==> src/rtl/simd_data_mover_pkg.sv <==
// Shared types for the SIMD BRAM<->PE data mover.
// Command opcodes and controller states.
package simd_data_mover_pkg;

  typedef enum logic {
    OP_LOAD  = 1'b0,
    OP_STORE = 1'b1
  } op_e;

  typedef enum logic [1:0] {
    IDLE  = 2'd0,
    ISSUE = 2'd1,
    DRAIN = 2'd2,
    FIN   = 2'd3
  } state_e;

endpackage

==> src/rtl/simd_data_mover_rd_latency_pipe.sv <==
// In-flight read tracker: RD_LAT-deep shift register of {valid, idx}.
// Never stalls; the last stage lines up with BRAM read data.
module rd_latency_pipe #(
  parameter int RD_LAT = 2,
  parameter int LEN_W  = 5
) (
  input  logic             CLK,
  input  logic             RSTN,
  input  logic             in_vld,
  input  logic [LEN_W-1:0] in_idx,
  output logic             out_vld,
  output logic [LEN_W-1:0] out_idx,
  output logic             drained
);

  logic [RD_LAT-1:0] vld_q;
  logic [LEN_W-1:0]  idx_q [RD_LAT];

  always_ff @(posedge CLK or negedge RSTN) begin
    if (!RSTN) begin
      vld_q <= '0;
      for (int i = 0; i < RD_LAT; i++) idx_q[i] <= '0;
    end else begin
      vld_q[0] <= in_vld;
      idx_q[0] <= in_idx;
      for (int i = 1; i < RD_LAT; i++) begin
        vld_q[i] <= vld_q[i-1];
        idx_q[i] <= idx_q[i-1];
      end
    end
  end

  assign out_vld = vld_q[RD_LAT-1];
  assign out_idx = idx_q[RD_LAT-1];

  // High when only the output stage can still hold a beat
  generate
    if (RD_LAT > 1) begin : g_deep
      assign drained = !in_vld && !(|vld_q[RD_LAT-2:0]);
    end else begin : g_one
      assign drained = !in_vld;
    end
  endgenerate

endmodule

==> src/rtl/simd_data_mover.sv <==
// Parametrised BRAM<->PE data mover: one LOAD/STORE burst at a time,
// one word per cycle over BRAM port B.
module simd_data_mover
  import simd_data_mover_pkg::*;
#(
  parameter int NUM_PE = 4,
  parameter int DATA_W = 32,
  parameter int ADDR_W = 13,
  parameter int LEN_W  = 5,
  parameter int RD_LAT = 2
) (
  input  logic                     CLK,
  input  logic                     RSTN,
  input  logic                     CMD_VALID,
  output logic                     CMD_READY,
  input  logic                     CMD_OP,
  input  logic [ADDR_W-1:0]        CMD_BASE,
  input  logic [LEN_W-1:0]         CMD_LEN,
  input  logic [NUM_PE-1:0]        CMD_PE_MASK,
  output logic                     BUSY,
  output logic                     DONE,
  output logic [ADDR_W-1:0]        addrb,
  output logic [DATA_W-1:0]        dinb,
  input  logic [DATA_W-1:0]        doutb,
  output logic                     enb,
  output logic [DATA_W/8-1:0]      web,
  output logic [NUM_PE*DATA_W-1:0] PE_DIN,
  output logic [NUM_PE-1:0]        PE_DIN_VLD,
  output logic [LEN_W-1:0]         PE_DIN_IDX,
  input  logic [NUM_PE*DATA_W-1:0] PE_DOUT
);

  localparam int SEL_W = (NUM_PE > 1) ? $clog2(NUM_PE) : 1;

  state_e              state;
  op_e                 op_q;
  logic [LEN_W-1:0]    len_q;
  logic [LEN_W-1:0]    k_q;
  logic [NUM_PE-1:0]   mask_q;
  logic [SEL_W-1:0]    sel_q;
  logic                last_k;
  logic                rd_issue;
  logic                pipe_vld;
  logic [LEN_W-1:0]    pipe_idx;
  logic                pipe_drained;

  assign last_k   = (k_q == len_q - LEN_W'(1));
  assign rd_issue = enb && !web[0];

  always_ff @(posedge CLK or negedge RSTN) begin
    if (!RSTN) begin
      state     <= IDLE;
      op_q      <= OP_LOAD;
      len_q     <= '0;
      k_q       <= '0;
      mask_q    <= '0;
      sel_q     <= '0;
      addrb     <= '0;
      enb       <= 1'b0;
      web       <= '0;
      CMD_READY <= 1'b1;
      BUSY      <= 1'b0;
      DONE      <= 1'b0;
    end else begin
      DONE <= 1'b0;
      unique case (state)
        IDLE: begin
          if (CMD_VALID) begin
            op_q      <= op_e'(CMD_OP);
            len_q     <= CMD_LEN;
            mask_q    <= CMD_PE_MASK;
            k_q       <= '0;
            sel_q     <= '0;
            addrb     <= CMD_BASE;
            CMD_READY <= 1'b0;
            BUSY      <= 1'b1;
            if (CMD_LEN == '0) begin
              state <= FIN;
              DONE  <= 1'b1;
            end else begin
              state <= ISSUE;
              enb   <= 1'b1;
              web   <= {(DATA_W/8){CMD_OP}};
            end
          end
        end
        ISSUE: begin
          if (last_k) begin
            enb <= 1'b0;
            web <= '0;
            if (op_q == OP_STORE) begin
              state <= FIN;
              DONE  <= 1'b1;
            end else begin
              state <= DRAIN;
            end
          end else begin
            k_q   <= k_q + LEN_W'(1);
            addrb <= addrb + ADDR_W'(1);
            // PE select tracks k mod NUM_PE without a divider
            if (sel_q == SEL_W'(NUM_PE - 1)) sel_q <= '0;
            else sel_q <= sel_q + SEL_W'(1);
          end
        end
        DRAIN: begin
          if (pipe_drained) begin
            state <= FIN;
            DONE  <= 1'b1;
          end
        end
        FIN: begin
          state     <= IDLE;
          CMD_READY <= 1'b1;
          BUSY      <= 1'b0;
        end
        default: state <= IDLE;
      endcase
    end
  end

  rd_latency_pipe #(
    .RD_LAT (RD_LAT),
    .LEN_W  (LEN_W)
  ) u_pipe (
    .CLK     (CLK),
    .RSTN    (RSTN),
    .in_vld  (rd_issue),
    .in_idx  (k_q),
    .out_vld (pipe_vld),
    .out_idx (pipe_idx),
    .drained (pipe_drained)
  );

  always_comb begin
    dinb = '0;
    if (web[0]) dinb = PE_DOUT[int'(sel_q)*DATA_W +: DATA_W];
  end

  always_comb begin
    PE_DIN     = '0;
    PE_DIN_VLD = '0;
    for (int i = 0; i < NUM_PE; i++) begin
      if (pipe_vld && mask_q[i]) begin
        PE_DIN_VLD[i]                = 1'b1;
        PE_DIN[i*DATA_W +: DATA_W]   = doutb;
      end
    end
  end

  assign PE_DIN_IDX = pipe_idx;

endmodule

==> config.mk <==
export PLATFORM = ihp-sg13g2
export DESIGN_NAME = simd_data_mover
export DESIGN_NICKNAME = d
export VERILOG_FILES = /design/src/rtl/simd_data_mover_pkg.sv /design/src/rtl/simd_data_mover_rd_latency_pipe.sv /design/src/rtl/simd_data_mover.sv
export SDC_FILE = /design/constraint.sdc
export NUM_CORES = 1
export LEC_CHECK = 0
export ABC_AREA = 1
export ABC_CLOCK_PERIOD_IN_PS = 2300
export CORE_MARGIN = 20
export CORE_UTILIZATION = 65
export DETAILED_ROUTE_END_ITERATION = 7
export DONT_BUFFER_PORTS = 1
export PLACE_DENSITY = 0.84
export SLEW_MARGIN = 20
export SYNTH_ARGS = -nofsm -noshare
export SYNTH_HDL_FRONTEND = slang
export SYNTH_SLANG_ARGS = --single-unit
==> constraint.sdc <==
create_clock -name CLK -period 2.3 [get_ports CLK]
set_input_delay 0 -clock CLK [delete_from_list [all_inputs] [get_ports CLK]]
set_output_delay 0 -clock CLK [all_outputs]
set_load 0.05 [all_outputs]
# ---- Yosys cells after proc, flatten, opt, wreduce, memory -nomap -nowiden
# Cells that the tools add are included.
dict set report op_classes {
  n_eq_ne 10
  n_mux 43
  n_mul 0
  order_cmp 0
  n_div 0
  n_bitwise 0
  n_shift 1
  addsub 4
  reduce_logical 18
}
# op n
set ops {}
lappend ops {{$mux 32} 5}
lappend ops {{$shiftx 128x8->32} 1}
lappend ops {{$mux 13} 2}
lappend ops {{$pmux 13 s2} 1}
lappend ops {{$mux 1} 15}
lappend ops {{$mux 2} 7}
lappend ops {{$add 13x1->13 const B} 1}
lappend ops {{$mux 4} 3}
lappend ops {{$mux 5} 2}
lappend ops {{$ne 2x2->1 const B} 5}
lappend ops {{$pmux 5 s2} 1}
lappend ops {{$pmux 2 s4} 1}
lappend ops {{$pmux 4 s2} 1}
lappend ops {{$eq 2x2->1 const B} 3}
lappend ops {{$logic_and 1x1->1} 6}
lappend ops {{$pmux 1 s2} 3}
lappend ops {{$reduce_and 3->1} 2}
lappend ops {{$add 5x1->5 const B} 1}
lappend ops {{$eq 5x5->1} 1}
lappend ops {{$logic_not 5->1} 1}
lappend ops {{$sub 5x1->5 const B} 1}
lappend ops {{$pmux 2 s2} 1}
lappend ops {{$reduce_and 2->1} 2}
lappend ops {{$reduce_and 4->1} 1}
lappend ops {{6 further kinds} 9}
dict set report word_totals {
  ff_bits 52
  mem_count 0
  wordCells 91
  latch_bits 0
  ram_bits 0
  in_bits 186
  romBits 0
}

# ---- Longest topological paths before layout
# Gate-level depths: netlist of the first run.
dict set report logic_depth {
  ltp_word 6
  ltp_mapped 13
}

# ---- Cells and area by module
# A second synthesis of the first run with hierarchy kept.
dict set report unflattened {
  cells_unflattened 676
  hier_area_um2 7491.4
}
# module area_per_inst_um2 cells_per_inst n_inst
set modules_own_cells {}
lappend modules_own_cells {simd_data_mover 6856.3 658 1}
lappend modules_own_cells {rd_latency_pipe 635.0 18 1}

# ---- Worst setup path after synthesis of the first run
# No wires, ideal clock.
dict set report synth_timing {
  path_type {register to register}
  from {register addrb[1]}
  to {register addrb[12]}
  period_less_slack_ns 1.429
  stages_incl_launch_ff 9
  setup_slack_ns 0.871
  setup_time_ns 0.119
  path_buffers 0
  arrival_time_ns 1.311
  t_required_ns 2.181
  cell_sequence {dfrbpq_1 > nand3_1 > nor3_2 > nand4_1 > nor3_2 > nand3_1 > nand2b_2 > nand3_1 > nand2_1}
}
dict set report synth_via {
  elab_chain_len 3
}
# element line
set synth_rtl {}
lappend synth_rtl {{start, declared} simd_data_mover.sv:22} ;# output logic [ADDR_W-1:0] addrb,
lappend synth_rtl {{start signal, assigned} simd_data_mover.sv:99} ;# addrb <= addrb + ADDR_W'(1);
lappend synth_rtl {{$add 13x1->13} simd_data_mover.sv:99}
lappend synth_rtl {{$mux 13} simd_data_mover.sv:88} ;# if (last_k) begin
lappend synth_rtl {{$pmux 13 s2} simd_data_mover.sv:66} ;# unique case (state)
# Every way passes these cells. The select of a mux whose other input is x is not followed.
# A chain may end at the register's enable or synchronous reset.

# ---- Worst setup path in the final report of the first run
dict set report layout_timing {
  from {register len_q[1]}
  to {register k_q[4]}
}
dict set report layout_via {
  elab_chain_len 4
}
# element line
set layout_rtl {}
lappend layout_rtl {{start, declared} simd_data_mover.sv:37} ;# logic [LEN_W-1:0] len_q;
lappend layout_rtl {{start signal, assigned} simd_data_mover.sv:54} ;# len_q <= '0;
lappend layout_rtl {{start signal, assigned} simd_data_mover.sv:70} ;# len_q <= CMD_LEN;
lappend layout_rtl {{$sub 5x1->5} simd_data_mover.sv:47} ;# assign last_k = (k_q == len_q - LEN_W'(1));
lappend layout_rtl {{$eq 5x5->1} simd_data_mover.sv:47}
lappend layout_rtl {{$ne 2x2->1 (no source line)} -}
lappend layout_rtl {{$reduce_and 3->1 (no source line)} -}
lappend layout_rtl {{end signal, assigned} simd_data_mover.sv:98} ;# k_q <= k_q + LEN_W'(1);
lappend layout_rtl {{end, declared} simd_data_mover.sv:38} ;# logic [LEN_W-1:0] k_q;
# Every way passes these cells.

==> flow_metrics.env, run 1 <==
export IMPL_grt_pass1_wl_um=40000
export IMPL_skew_ps=11.5
export IMPL_maxSlewHeadroom=0.652
export IMPL_start_kind="flip-flop"
export IMPL_crit_slowest_cell="dfrbpq_1"
export IMPL_final_max_slew_viol_count=0
export IMPL_irDropWorstVdd_v=0.0106
export IMPL_avgViaCountPerCell=7.16
export IMPL_ys_ff_latch=49
export IMPL_cpMostUsedCell="nand2_1"
export IMPL_layout_commonest_cell="nor2_1"
export IMPL_pwr_share_seq=0.385
export IMPL_drive_gt1_frac=0.0276
export IMPL_cts_sinks=49
export IMPL_drt_iter0_markers=624
export IMPL_die_w_um=147
export IMPL_dr_wl_metal3_um=12600
export IMPL_p_int_mw=2.48
export IMPL_total_power_mw=5.45
export IMPL_worst_hold_slack_ps=27.0
export IMPL_routabilityCongestion=0.761
export IMPL_hp_class="in -> reg"
export IMPL_final_hold_violation_count=0
export IMPL_area_growth_pct=12.3
export IMPL_power_frac_clock=0.066
export IMPL_run_status="completed"
export IMPL_syn_nets=857
export IMPL_syn_inst=671
export IMPL_dr_wl_metal4_um=3520
export IMPL_endpoint_kind="flip-flop"
export IMPL_path_class="reg -> reg"
export IMPL_worst_r2r_path_depth=13
export IMPL_grt_max_degree=50
export IMPL_cts_buffers=9
export IMPL_totalWireLength_um=29800
export IMPL_hpwl_um=22700
export IMPL_p_leak_nw=212
export IMPL_io_pin_count=376
export IMPL_n_fill_cell=473
export IMPL_path_cells="nor2_1, nand3_1, nand2_1, nand2_1, nand2_1, nor2_1, nand2b_1, nand2_2, nand2_2, buf_1, buf_1, nand3_1, o21ai_1"
export IMPL_std_cell_rows=27
export IMPL_root_buffer="buf_4"
export IMPL_grt_util_all_layers=0.171
export IMPL_drt_metal2_wl_um=13700
export IMPL_start_util=0.686
export IMPL_ant_nets=0
export IMPL_rr_endpoint="k_q[4]"
export IMPL_drc=0
export IMPL_drv_fanout=0
export IMPL_fmax_ghz=0.519
export IMPL_cts_clk_slew_worst_paths_ps=60
export IMPL_holdPathStages=4
export IMPL_fin_crit_ps=1930
export IMPL_reg2reg_slack_ps=370
export IMPL_clk_latency_ps=230
export IMPL_syn_area_per_cell_um2=11.1
export IMPL_grt_pass1_vias=4615
export IMPL_critPathMaxFanout=8
export IMPL_final_net_count=941
export IMPL_antenna_found_initial=0
export IMPL_grt_overflow_total=0
export IMPL_htree_levels=3
export IMPL_netlist_area_um2=7460
export IMPL_yosysWarnings=1
export IMPL_critPathMaxStageDelay_ps=230
export IMPL_drtPass1Iterations=4
export IMPL_grt_setup_unrepaired="no"
export IMPL_wl_per_cell_um=39.2
export IMPL_core_area_um2=10900
export IMPL_hold_path_endpoint="op_q"
export IMPL_period_share=0.838
export IMPL_final_cell_mix="nor2_1 (149), inv_1 (106), buf_1 (92)"
export IMPL_diodes=0
export IMPL_port_buffers=0
export IMPL_cts_tree="built"
export IMPL_fin_setup_tns_ps=0
export IMPL_required_ps=2390
export IMPL_die_height_um=147
export IMPL_worst_ep_arrival_time_ps=2010
export IMPL_switching_share=0.545
export IMPL_p_switching_mw=2.97
export IMPL_hold_path_startpoint="CMD_VALID"
export IMPL_clk_path_buf_depth=2
export IMPL_tapCellCount=0
export IMPL_power_density_nw_per_um2=651
export IMPL_dieArea_um2=21600
export IMPL_synthDistinctLibCells=24
export IMPL_setup_violations=0
export IMPL_r2r_start="len_q[1]"
export IMPL_worst_slew_pin_slew_ps=873
export IMPL_yosysSeqAreaShare=0.322
export IMPL_vias=5439
export IMPL_cap_violations=0
export IMPL_p_comb_frac=0.548
-- state kept, by name, summed over array words and instances (netlist names) --
name            cells
CMD_READY           1
sel_q               2
enb                 1
BUSY                1
len_q               5
op_q                1
web                 1
addrb              13
state               2
u_pipe.idx_q        5
k_q                 5
u_pipe.vld_q        2
mask_q              4
u_pipe.out_idx      5
DONE                1
-- power by group through the flow --
stage	clock (mW)	sequential [mW]	combinational, mW
3_5_place_dp	0	2.09	2.77
3_3_place_gp	0	2.08	2.69
4_1_cts	0.338	2.08	2.81
5_1_grt	0.388	2.13	3.17
2_1_floorplan	0	1.99	2.30
6_report	0.363	2.10	2.99
-- through the flow --
stage,cell area [um2],setup slack (ps),cells,util
6_report,8380,373,760,0.770
5_1_grt,8380,265,760,0.770
4_1_cts,8310,610,751,0.764
3_5_place_dp,7750,615,711,0.713
3_3_place_gp,7750,725,711,0.713
2_1_floorplan,7460,871,671,-
-- worst max path at each step --
stage,startpoint,to,slack (ps),depth (start not counted)
finish,len_q[1],k_q[4],370,13
CTS,addrb[1],addrb[11],610,7
detailed placement,addrb[1],addrb[10],610,8
global placement,addrb[1],addrb[12],730,8
global route,addrb[2],addrb[10],260,8
floorplan,addrb[1],addrb[12],870,8
-- routing by layer --
layer   part of all wire  global-route usage  vias up
Metal4              0.12              0.0259        6
Metal1                 -                   -     2312
Metal3              0.42               0.241      555
Metal2              0.46               0.447     2566
Metal5            0.0012                   0        -
-- synth_stat cells --
cell / instances / area, um2
nor2_1: 149 / 1080
a22oi_1: 9 / 97.6
nor3_2: 2 / 32.7
nand3b_1: 1 / 12.7
inv_1: 99 / 539
nand2_2: 2 / 21.8
nand4_1: 2 / 21.8
nor3_1: 1 / 9.07
nand2b_1: 68 / 617
a21oi_1: 79 / 717
nand2b_2: 1 / 14.5
nand3_1: 45 / 408
nand2_1: 30 / 218
mux2_1: 6 / 109
nor2b_1: 5 / 45.4
buf_2: 2 / 18.1
a21o_1: 2 / 25.4
o21ai_1: 57 / 517
xor2_1: 4 / 58.1
xnor2_1: 9 / 131
nor4_1: 1 / 10.9
buf_1: 47 / 341
buf_4: 1 / 14.5
dfrbpq_1: 49 / 2400
-- timing repair --
| action | 4_1_cts | 5_1_grt |
|---|---|---|
| setup buffers | 0 | 0 |
| resized for setup | 0 | 0 |
| hold buffers | 24 | 0 |
| hold endpoints to repair | 74 | 0 |
-- layout make-up --
class	instances	area [um2]	share of cell area
repair buffers	123	1120	0.134
flip-flops and latches	49	2400	0.286
inverters	99	539	0.0643
clock inverters	7	38.1	0.00455
clock buffers	9	131	0.0156
multi-input cells	473	4150	0.495
-- logic make-up (layout without fill, tap and decap cells) --
logic type	Yosys count	count (layout)	synth area share
mux	6	6	0.0146
buf+inv	149	238	0.122
flops	49	49	0.322
compound gates	147	147	0.182
simple gates	307	307	0.334
xor+xnor	13	13	0.0253
-- critical path, delay by kind of cell, from the launching register on --
family                 cells  cell delay, ps
DFF                        1             230
and+or+nand+nor           10            1070
AOI/OAI and AO/OA          1             110
buffers and inverters      2             380
(Power assumes the default switching activity.)
==> run 2: changes to the inputs <==
--- a/config.mk
+++ b/config.mk
@@ -6,7 +6,7 @@
 export NUM_CORES = 1
 export LEC_CHECK = 0
 export ABC_AREA = 1
-export ABC_CLOCK_PERIOD_IN_PS = 2300
+export ABC_CLOCK_PERIOD_IN_PS = 1820
 export CORE_MARGIN = 20
 export CORE_UTILIZATION = 65
 export DETAILED_ROUTE_END_ITERATION = 7
==> constraint.sdc (replaced) <==
create_clock -name CLK -period 1.82 [get_ports CLK]
set_input_delay 0 -clock CLK [delete_from_list [all_inputs] [get_ports CLK]]
set_output_delay 0 -clock CLK [all_outputs]
set_load 0.05 [all_outputs]
==> run 2 against run 1 <==
The flow now finishes with violations (setup timing). Worst setup slack worse by 410 ps. Core utilization is 8.6 points higher. Total power grew 38%. Combinational power up 49%. Maximum frequency up 3.6%. Critical endpoint is now addrb[10]. Largest power group unchanged.
==> flow_metrics.env, run 2 (synthesis gave the netlist of run 1 again) <==
export IMPL_skew_ps=12.9
export IMPL_diodes=0
export IMPL_pwr_share_seq=0.343
export IMPL_layout_setup_ws_ps=-40.1
export IMPL_critPathTopFamily="simple AND/OR/NAND/NOR gates"
export IMPL_switching_share=0.544
export IMPL_clk_latency_ps=240
export IMPL_final_max_slew_viol_count=0
export IMPL_antenna_found_initial=0
export IMPL_p_comb_frac=0.594
export IMPL_worst_slew_pin_slew_ps=510
export IMPL_layout_commonest_cell="nor2_1"
export IMPL_root_buffer="buf_4"
export IMPL_grt_max_degree=50
export IMPL_fin_crit_ps=1860
export IMPL_period_share=1.02
export IMPL_std_cell_rows=27
export IMPL_drv_fanout=0
export IMPL_routabilityCongestion=0.757
export IMPL_wl_per_cell_um=43.0
export IMPL_run_status="complete, but fails checks"
export IMPL_drt_metal2_wl_um=14400
export IMPL_endpoint_kind="flip-flop"
export IMPL_irDropWorstVdd_v=0.0119
export IMPL_cpMostUsedCell="nor2_1"
export IMPL_critPathMaxStageDelay_ps=290
export IMPL_cts_sinks=49
export IMPL_path_buf_inv=1
export IMPL_core_area_um2=10900
export IMPL_start_kind="flip-flop"
export IMPL_p_switching_mw=4.09
export IMPL_grt_util_all_layers=0.203
export IMPL_die_w_um=147
export IMPL_die_height_um=147
export IMPL_drive_gt1_frac=0.0646
export IMPL_vias=6121
export IMPL_dr_wl_metal3_um=14300
export IMPL_top_layer_used="Metal5"
export IMPL_hold_path_endpoint="state[1]"
export IMPL_setup_violations=1
export IMPL_hpwl_um=25400
export IMPL_totalWireLength_um=35200
export IMPL_hold_path_startpoint="CMD_VALID"
export IMPL_port_buffers=0
export IMPL_n_fill_cell=379
export IMPL_grt_overflow_total=0
export IMPL_worst_r2r_path_depth=9
export IMPL_r2r_start="addrb[1]"
export IMPL_worst_ep_arrival_time_ps=1940
export IMPL_cts_clk_slew_worst_paths_ps=60
export IMPL_cts_tree="built"
export IMPL_rr_endpoint="addrb[10]"
export IMPL_drt_iter0_markers=711
export IMPL_path_cells="nand3_1, nor3_2, nand4_1, buf_2, nor3_2, nor2_1, nor2_1, nor2_1, nor2b_1"
export IMPL_grt_pass1_vias=5185
export IMPL_drtPass1Iterations=5
export IMPL_grt_pass1_wl_um=46800
export IMPL_final_net_count=1001
export IMPL_start_util=0.686
export IMPL_largest_reg_flops=13
export IMPL_fmax_ghz=0.538
export IMPL_final_hold_violation_count=0
export IMPL_power_frac_clock=0.063
export IMPL_dr_wl_metal4_um=6270
export IMPL_required_ps=1900
export IMPL_reg2reg_slack_ps=-40
export IMPL_p_leak_nw=185
export IMPL_power_density_nw_per_um2=808
export IMPL_pre_cts_slack_ps=329
export IMPL_critPathMaxFanout=5
export IMPL_holdPathStages=3
export IMPL_violations="setup timing"
export IMPL_htree_levels=3
export IMPL_cts_buffers=9
export IMPL_drc=0
export IMPL_fin_setup_tns_ps=-40.1
export IMPL_tapCellCount=0
export IMPL_crit_slowest_cell="nor3_2"
export IMPL_final_cell_mix="nor2_1 (148), buf_1 (123), inv_1 (104)"
export IMPL_area_growth_pct=24.9
export IMPL_hp_class="in -> reg"
export IMPL_p_int_mw=3.43
export IMPL_cap_violations=0
export IMPL_dieArea_um2=21600
export IMPL_avgViaCountPerCell=7.46
export IMPL_maxSlewHeadroom=0.797
export IMPL_regMostFlops="addrb"
export IMPL_clk_path_buf_depth=2
export IMPL_io_pin_count=376
export IMPL_path_class="reg -> reg"
export IMPL_ant_nets=0
-- run 2: cell count changes in the layout (fill, tap and decap cells not counted), sizes merged --
| cell | before | now |
|---|---|---|
| buf | 108 | 168 |
-- run 2: per-stage QoR --
step	hold WS, ps	utilization	cell area, um2	cells	total power [mW]
finish	41.8	0.857	9320	820	7.53
global route	37.7	0.857	9320	820	7.78
CTS	28.3	0.848	9220	809	7.10
detailed placement	116	0.797	8660	769	6.58
global placement	105	0.797	8660	769	6.40
floorplan	97.0	-	7460	671	5.42
-- run 2: tightest hold or removal path: stages --
cell      delay (ps)
nor2_1            40
nand2b_1          90
o21ai_1           80
-- run 2: final cells by class --
| type | count | area [um2] | share of cell area |
|---|---|---|---|
| clock buffer | 9 | 131 | 0.0140 |
| inverter | 99 | 543 | 0.0582 |
| timing repair buffer | 183 | 2050 | 0.220 |
| clock inverter | 7 | 38.1 | 0.00409 |
| sequential | 49 | 2400 | 0.258 |
| multi-input combinational | 473 | 4150 | 0.446 |
-- run 2: how the worst max path moves through the flow --
stage	end	cells after the start	from	slack (ps)
final	addrb[10]	9	addrb[1]	-40
after global routing	addrb[10]	9	addrb[2]	-20
after CTS	dinb[0]	8	sel_q[0]	260
after detailed placement	addrb[7]	12	len_q[1]	330
after global placement	addrb[6]	12	len_q[1]	490
after floorplan	addrb[12]	8	addrb[1]	390
-- run 2: layer usage --
metal | vias to the layer above | track usage
Metal5 | - | 0.000987
Metal4 | 38 | 0.0552
Metal3 | 754 | 0.279
Metal2 | 2889 | 0.514
Metal1 | 2440 | -
-- run 2: power groups by stage --
stage	registers [mW]	clock network [mW]	logic (mW)
2_1_floorplan	2.51	0	2.91
3_3_place_gp	2.53	0	3.88
3_5_place_dp	2.54	0	4.04
4_1_cts	2.54	0.429	4.14
5_1_grt	2.61	0.494	4.67
6_report	2.58	0.472	4.47
-- run 2: timing repair --
action	4_1_cts	5_1_grt
setup endpoints to repair	0	11
gates resized for setup	0	4
endpoints found under the hold margin	74	0
hold buffers	24	0
setup buffers	0	3
==> run 3: changes to the inputs <==
--- a/config.mk
+++ b/config.mk
@@ -12,6 +12,7 @@
 export DETAILED_ROUTE_END_ITERATION = 7
 export DONT_BUFFER_PORTS = 1
 export PLACE_DENSITY = 0.84
+export SKIP_CTS_REPAIR_TIMING = 1
 export SLEW_MARGIN = 20
 export SYNTH_ARGS = -nofsm -noshare
 export SYNTH_HDL_FRONTEND = slang
==> run 3 against run 2 <==
The run ends with fanout limit unresolved. Via count shrank 5.3%. Cell area decreased by 0.49%. Total power is 1.8% lower. Clock power shrank 4%. Sequential cell count unchanged. Worst setup slack better by 53 ps. Global-route usage shrank 2.5 points. Core utilization shrank 0.42 points.
==> flow_metrics.env, run 3 (synthesis gave the netlist of run 1 again) <==
export IMPL_run_status="complete, but fails checks"
export IMPL_violations="fanout limit"
export IMPL_dp_cells=769
export IMPL_skew_ps=12.5
export IMPL_regMostFlops="addrb"
export IMPL_antenna_found_initial=0
export IMPL_p_leak_nw=189
export IMPL_r2r_start="len_q[1]"
export IMPL_period_share=0.993
export IMPL_grt_util_all_layers=0.178
export IMPL_hold_path_startpoint="CMD_VALID"
export IMPL_total_power_mw=7.39
export IMPL_layout_commonest_cell="nor2_1"
export IMPL_multiInputGateArea_um2=4150
export IMPL_critPathMaxFanout=7
export IMPL_grt_max_degree=50
export IMPL_maxSlewHeadroom=0.798
export IMPL_critPathMaxStageDelay_ps=230
export IMPL_core_area_um2=10900
export IMPL_start_util=0.686
export IMPL_port_buffers=0
export IMPL_wl_per_cell_um=40.6
export IMPL_cts_tree="built"
export IMPL_clk_latency_ps=240
export IMPL_startpoint="len_q[1]"
export IMPL_clk_path_buf_depth=2
export IMPL_crit_slowest_cell="dfrbpq_1"
export IMPL_irDropWorstVdd_v=0.00936
export IMPL_cts_buffers=9
export IMPL_fin_crit_ps=1810
export IMPL_cts_clk_slew_worst_paths_ps=50
export IMPL_power_density_nw_per_um2=798
export IMPL_cts_sinks=49
export IMPL_setup_violations=0
export IMPL_std_cell_rows=27
export IMPL_final_max_slew_viol_count=0
export IMPL_critPathCapture="addrb[7]"
export IMPL_utilization=0.852
export IMPL_hp_class="in -> reg"
export IMPL_final_hold_violation_count=0
export IMPL_die_height_um=147
export IMPL_routabilityCongestion=0.757
export IMPL_diodes=0
export IMPL_cap_violations=0
export IMPL_drive_gt1_frac=0.0605
export IMPL_fmax_ghz=0.554
export IMPL_largest_reg_flops=13
export IMPL_final_net_count=991
export IMPL_ant_nets=0
export IMPL_grt_pass1_wl_um=41700
export IMPL_reg2reg_slack_ps=10
export IMPL_rr_endpoint="addrb[7]"
export IMPL_hpwl_um=25400
export IMPL_grt_overflow_total=0
export IMPL_endpoint_kind="flip-flop"
export IMPL_final_cell_mix="nor2_1 (149), buf_1 (114), inv_1 (106)"
export IMPL_worst_slew_pin_slew_ps=507
export IMPL_drv_fanout=1
export IMPL_required_ps=1900
export IMPL_pre_cts_slack_ps=329
export IMPL_htree_levels=3
export IMPL_path_cells="nor2_1, nand3_1, nand2_1, nand2_1, nand2_1, nor2_1, nand2b_1, nand2_2, inv_1, buf_1, a22oi_1, o21ai_1"
export IMPL_path_class="reg -> reg"
export IMPL_die_w_um=147
export IMPL_final_cells=810
export IMPL_io_pin_count=376
export IMPL_drtPass1Iterations=4
export IMPL_dieArea_um2=21600
export IMPL_totalWireLength_um=32900
export IMPL_drc=0
export IMPL_drt_iter0_markers=671
export IMPL_regArea_um2=2400
export IMPL_grt_pass1_vias=4708
export IMPL_root_buffer="buf_4"
export IMPL_layout_setup_ws_ps=13.4
export IMPL_vias=5796
export IMPL_worst_r2r_path_depth=12
export IMPL_start_kind="flip-flop"
export IMPL_area_growth_pct=24.2
export IMPL_worst_ep_arrival_time_ps=1890
export IMPL_n_fill_cell=379
export IMPL_avgViaCountPerCell=7.16
export IMPL_tapCellCount=0
export IMPL_cpMostUsedCell="nand2_1"
## run 3: cell types whose count changed in the layout (fill, tap and decap cells not counted), sizes merged
cell  before  now
buf      168  158
## run 3: layer usage
metal | vias up | wire length (um) | track usage
Metal1 | 2417 | - | -
Metal3 | 591 | 13800 | 0.259
Metal2 | 2771 | 14500 | 0.456
Metal4 | 17 | 4440 | 0.0257
Metal5 | - | 131 | 0.000987
## run 3: critical path: cells and delay by family (launching register included)
kind                   cells  cell delay [ps]
and+or+nand+nor            8              780
buffers and inverters      2              410
DFF                        1              230
AOI/OAI and AO/OA          2              210
## run 3: stage by stage
stage / TNS, ps / hold WS, ps / instance area [um2]
global route: -214 / 35.4 / 9270
global placement: 0 / 105 / 8660
finish: 0 / 45.2 / 9270
detailed placement: 0 / 116 / 8660
CTS: 0 / -128 / 8830
floorplan: 0 / 97.0 / 7460
## run 3: worst min path at each step
| stage | endpoint | cells after the start |
|---|---|---|
| finish | state[1] | 3 |
| global route | state[1] | 3 |
| CTS | u_pipe.idx_q[8] | 0 |
| detailed placement | u_pipe.idx_q[6] | 0 |
| global placement | len_q[3] | 2 |
| floorplan | BUSY | 0 |
## run 3: where the power goes
part	internal (mW)	switching [mW]
clock	0.194	0.259
combinational	1.16	3.22
sequential	2.08	0.484
total	3.43	3.97
## run 3: final cells by class
type,instances,area share
multi-input combinational,473,0.447
sequential,49,0.259
timing repair buffer,173,0.217
inverter,99,0.0581
clock buffer,9,0.0141
clock inverter,7,0.00411
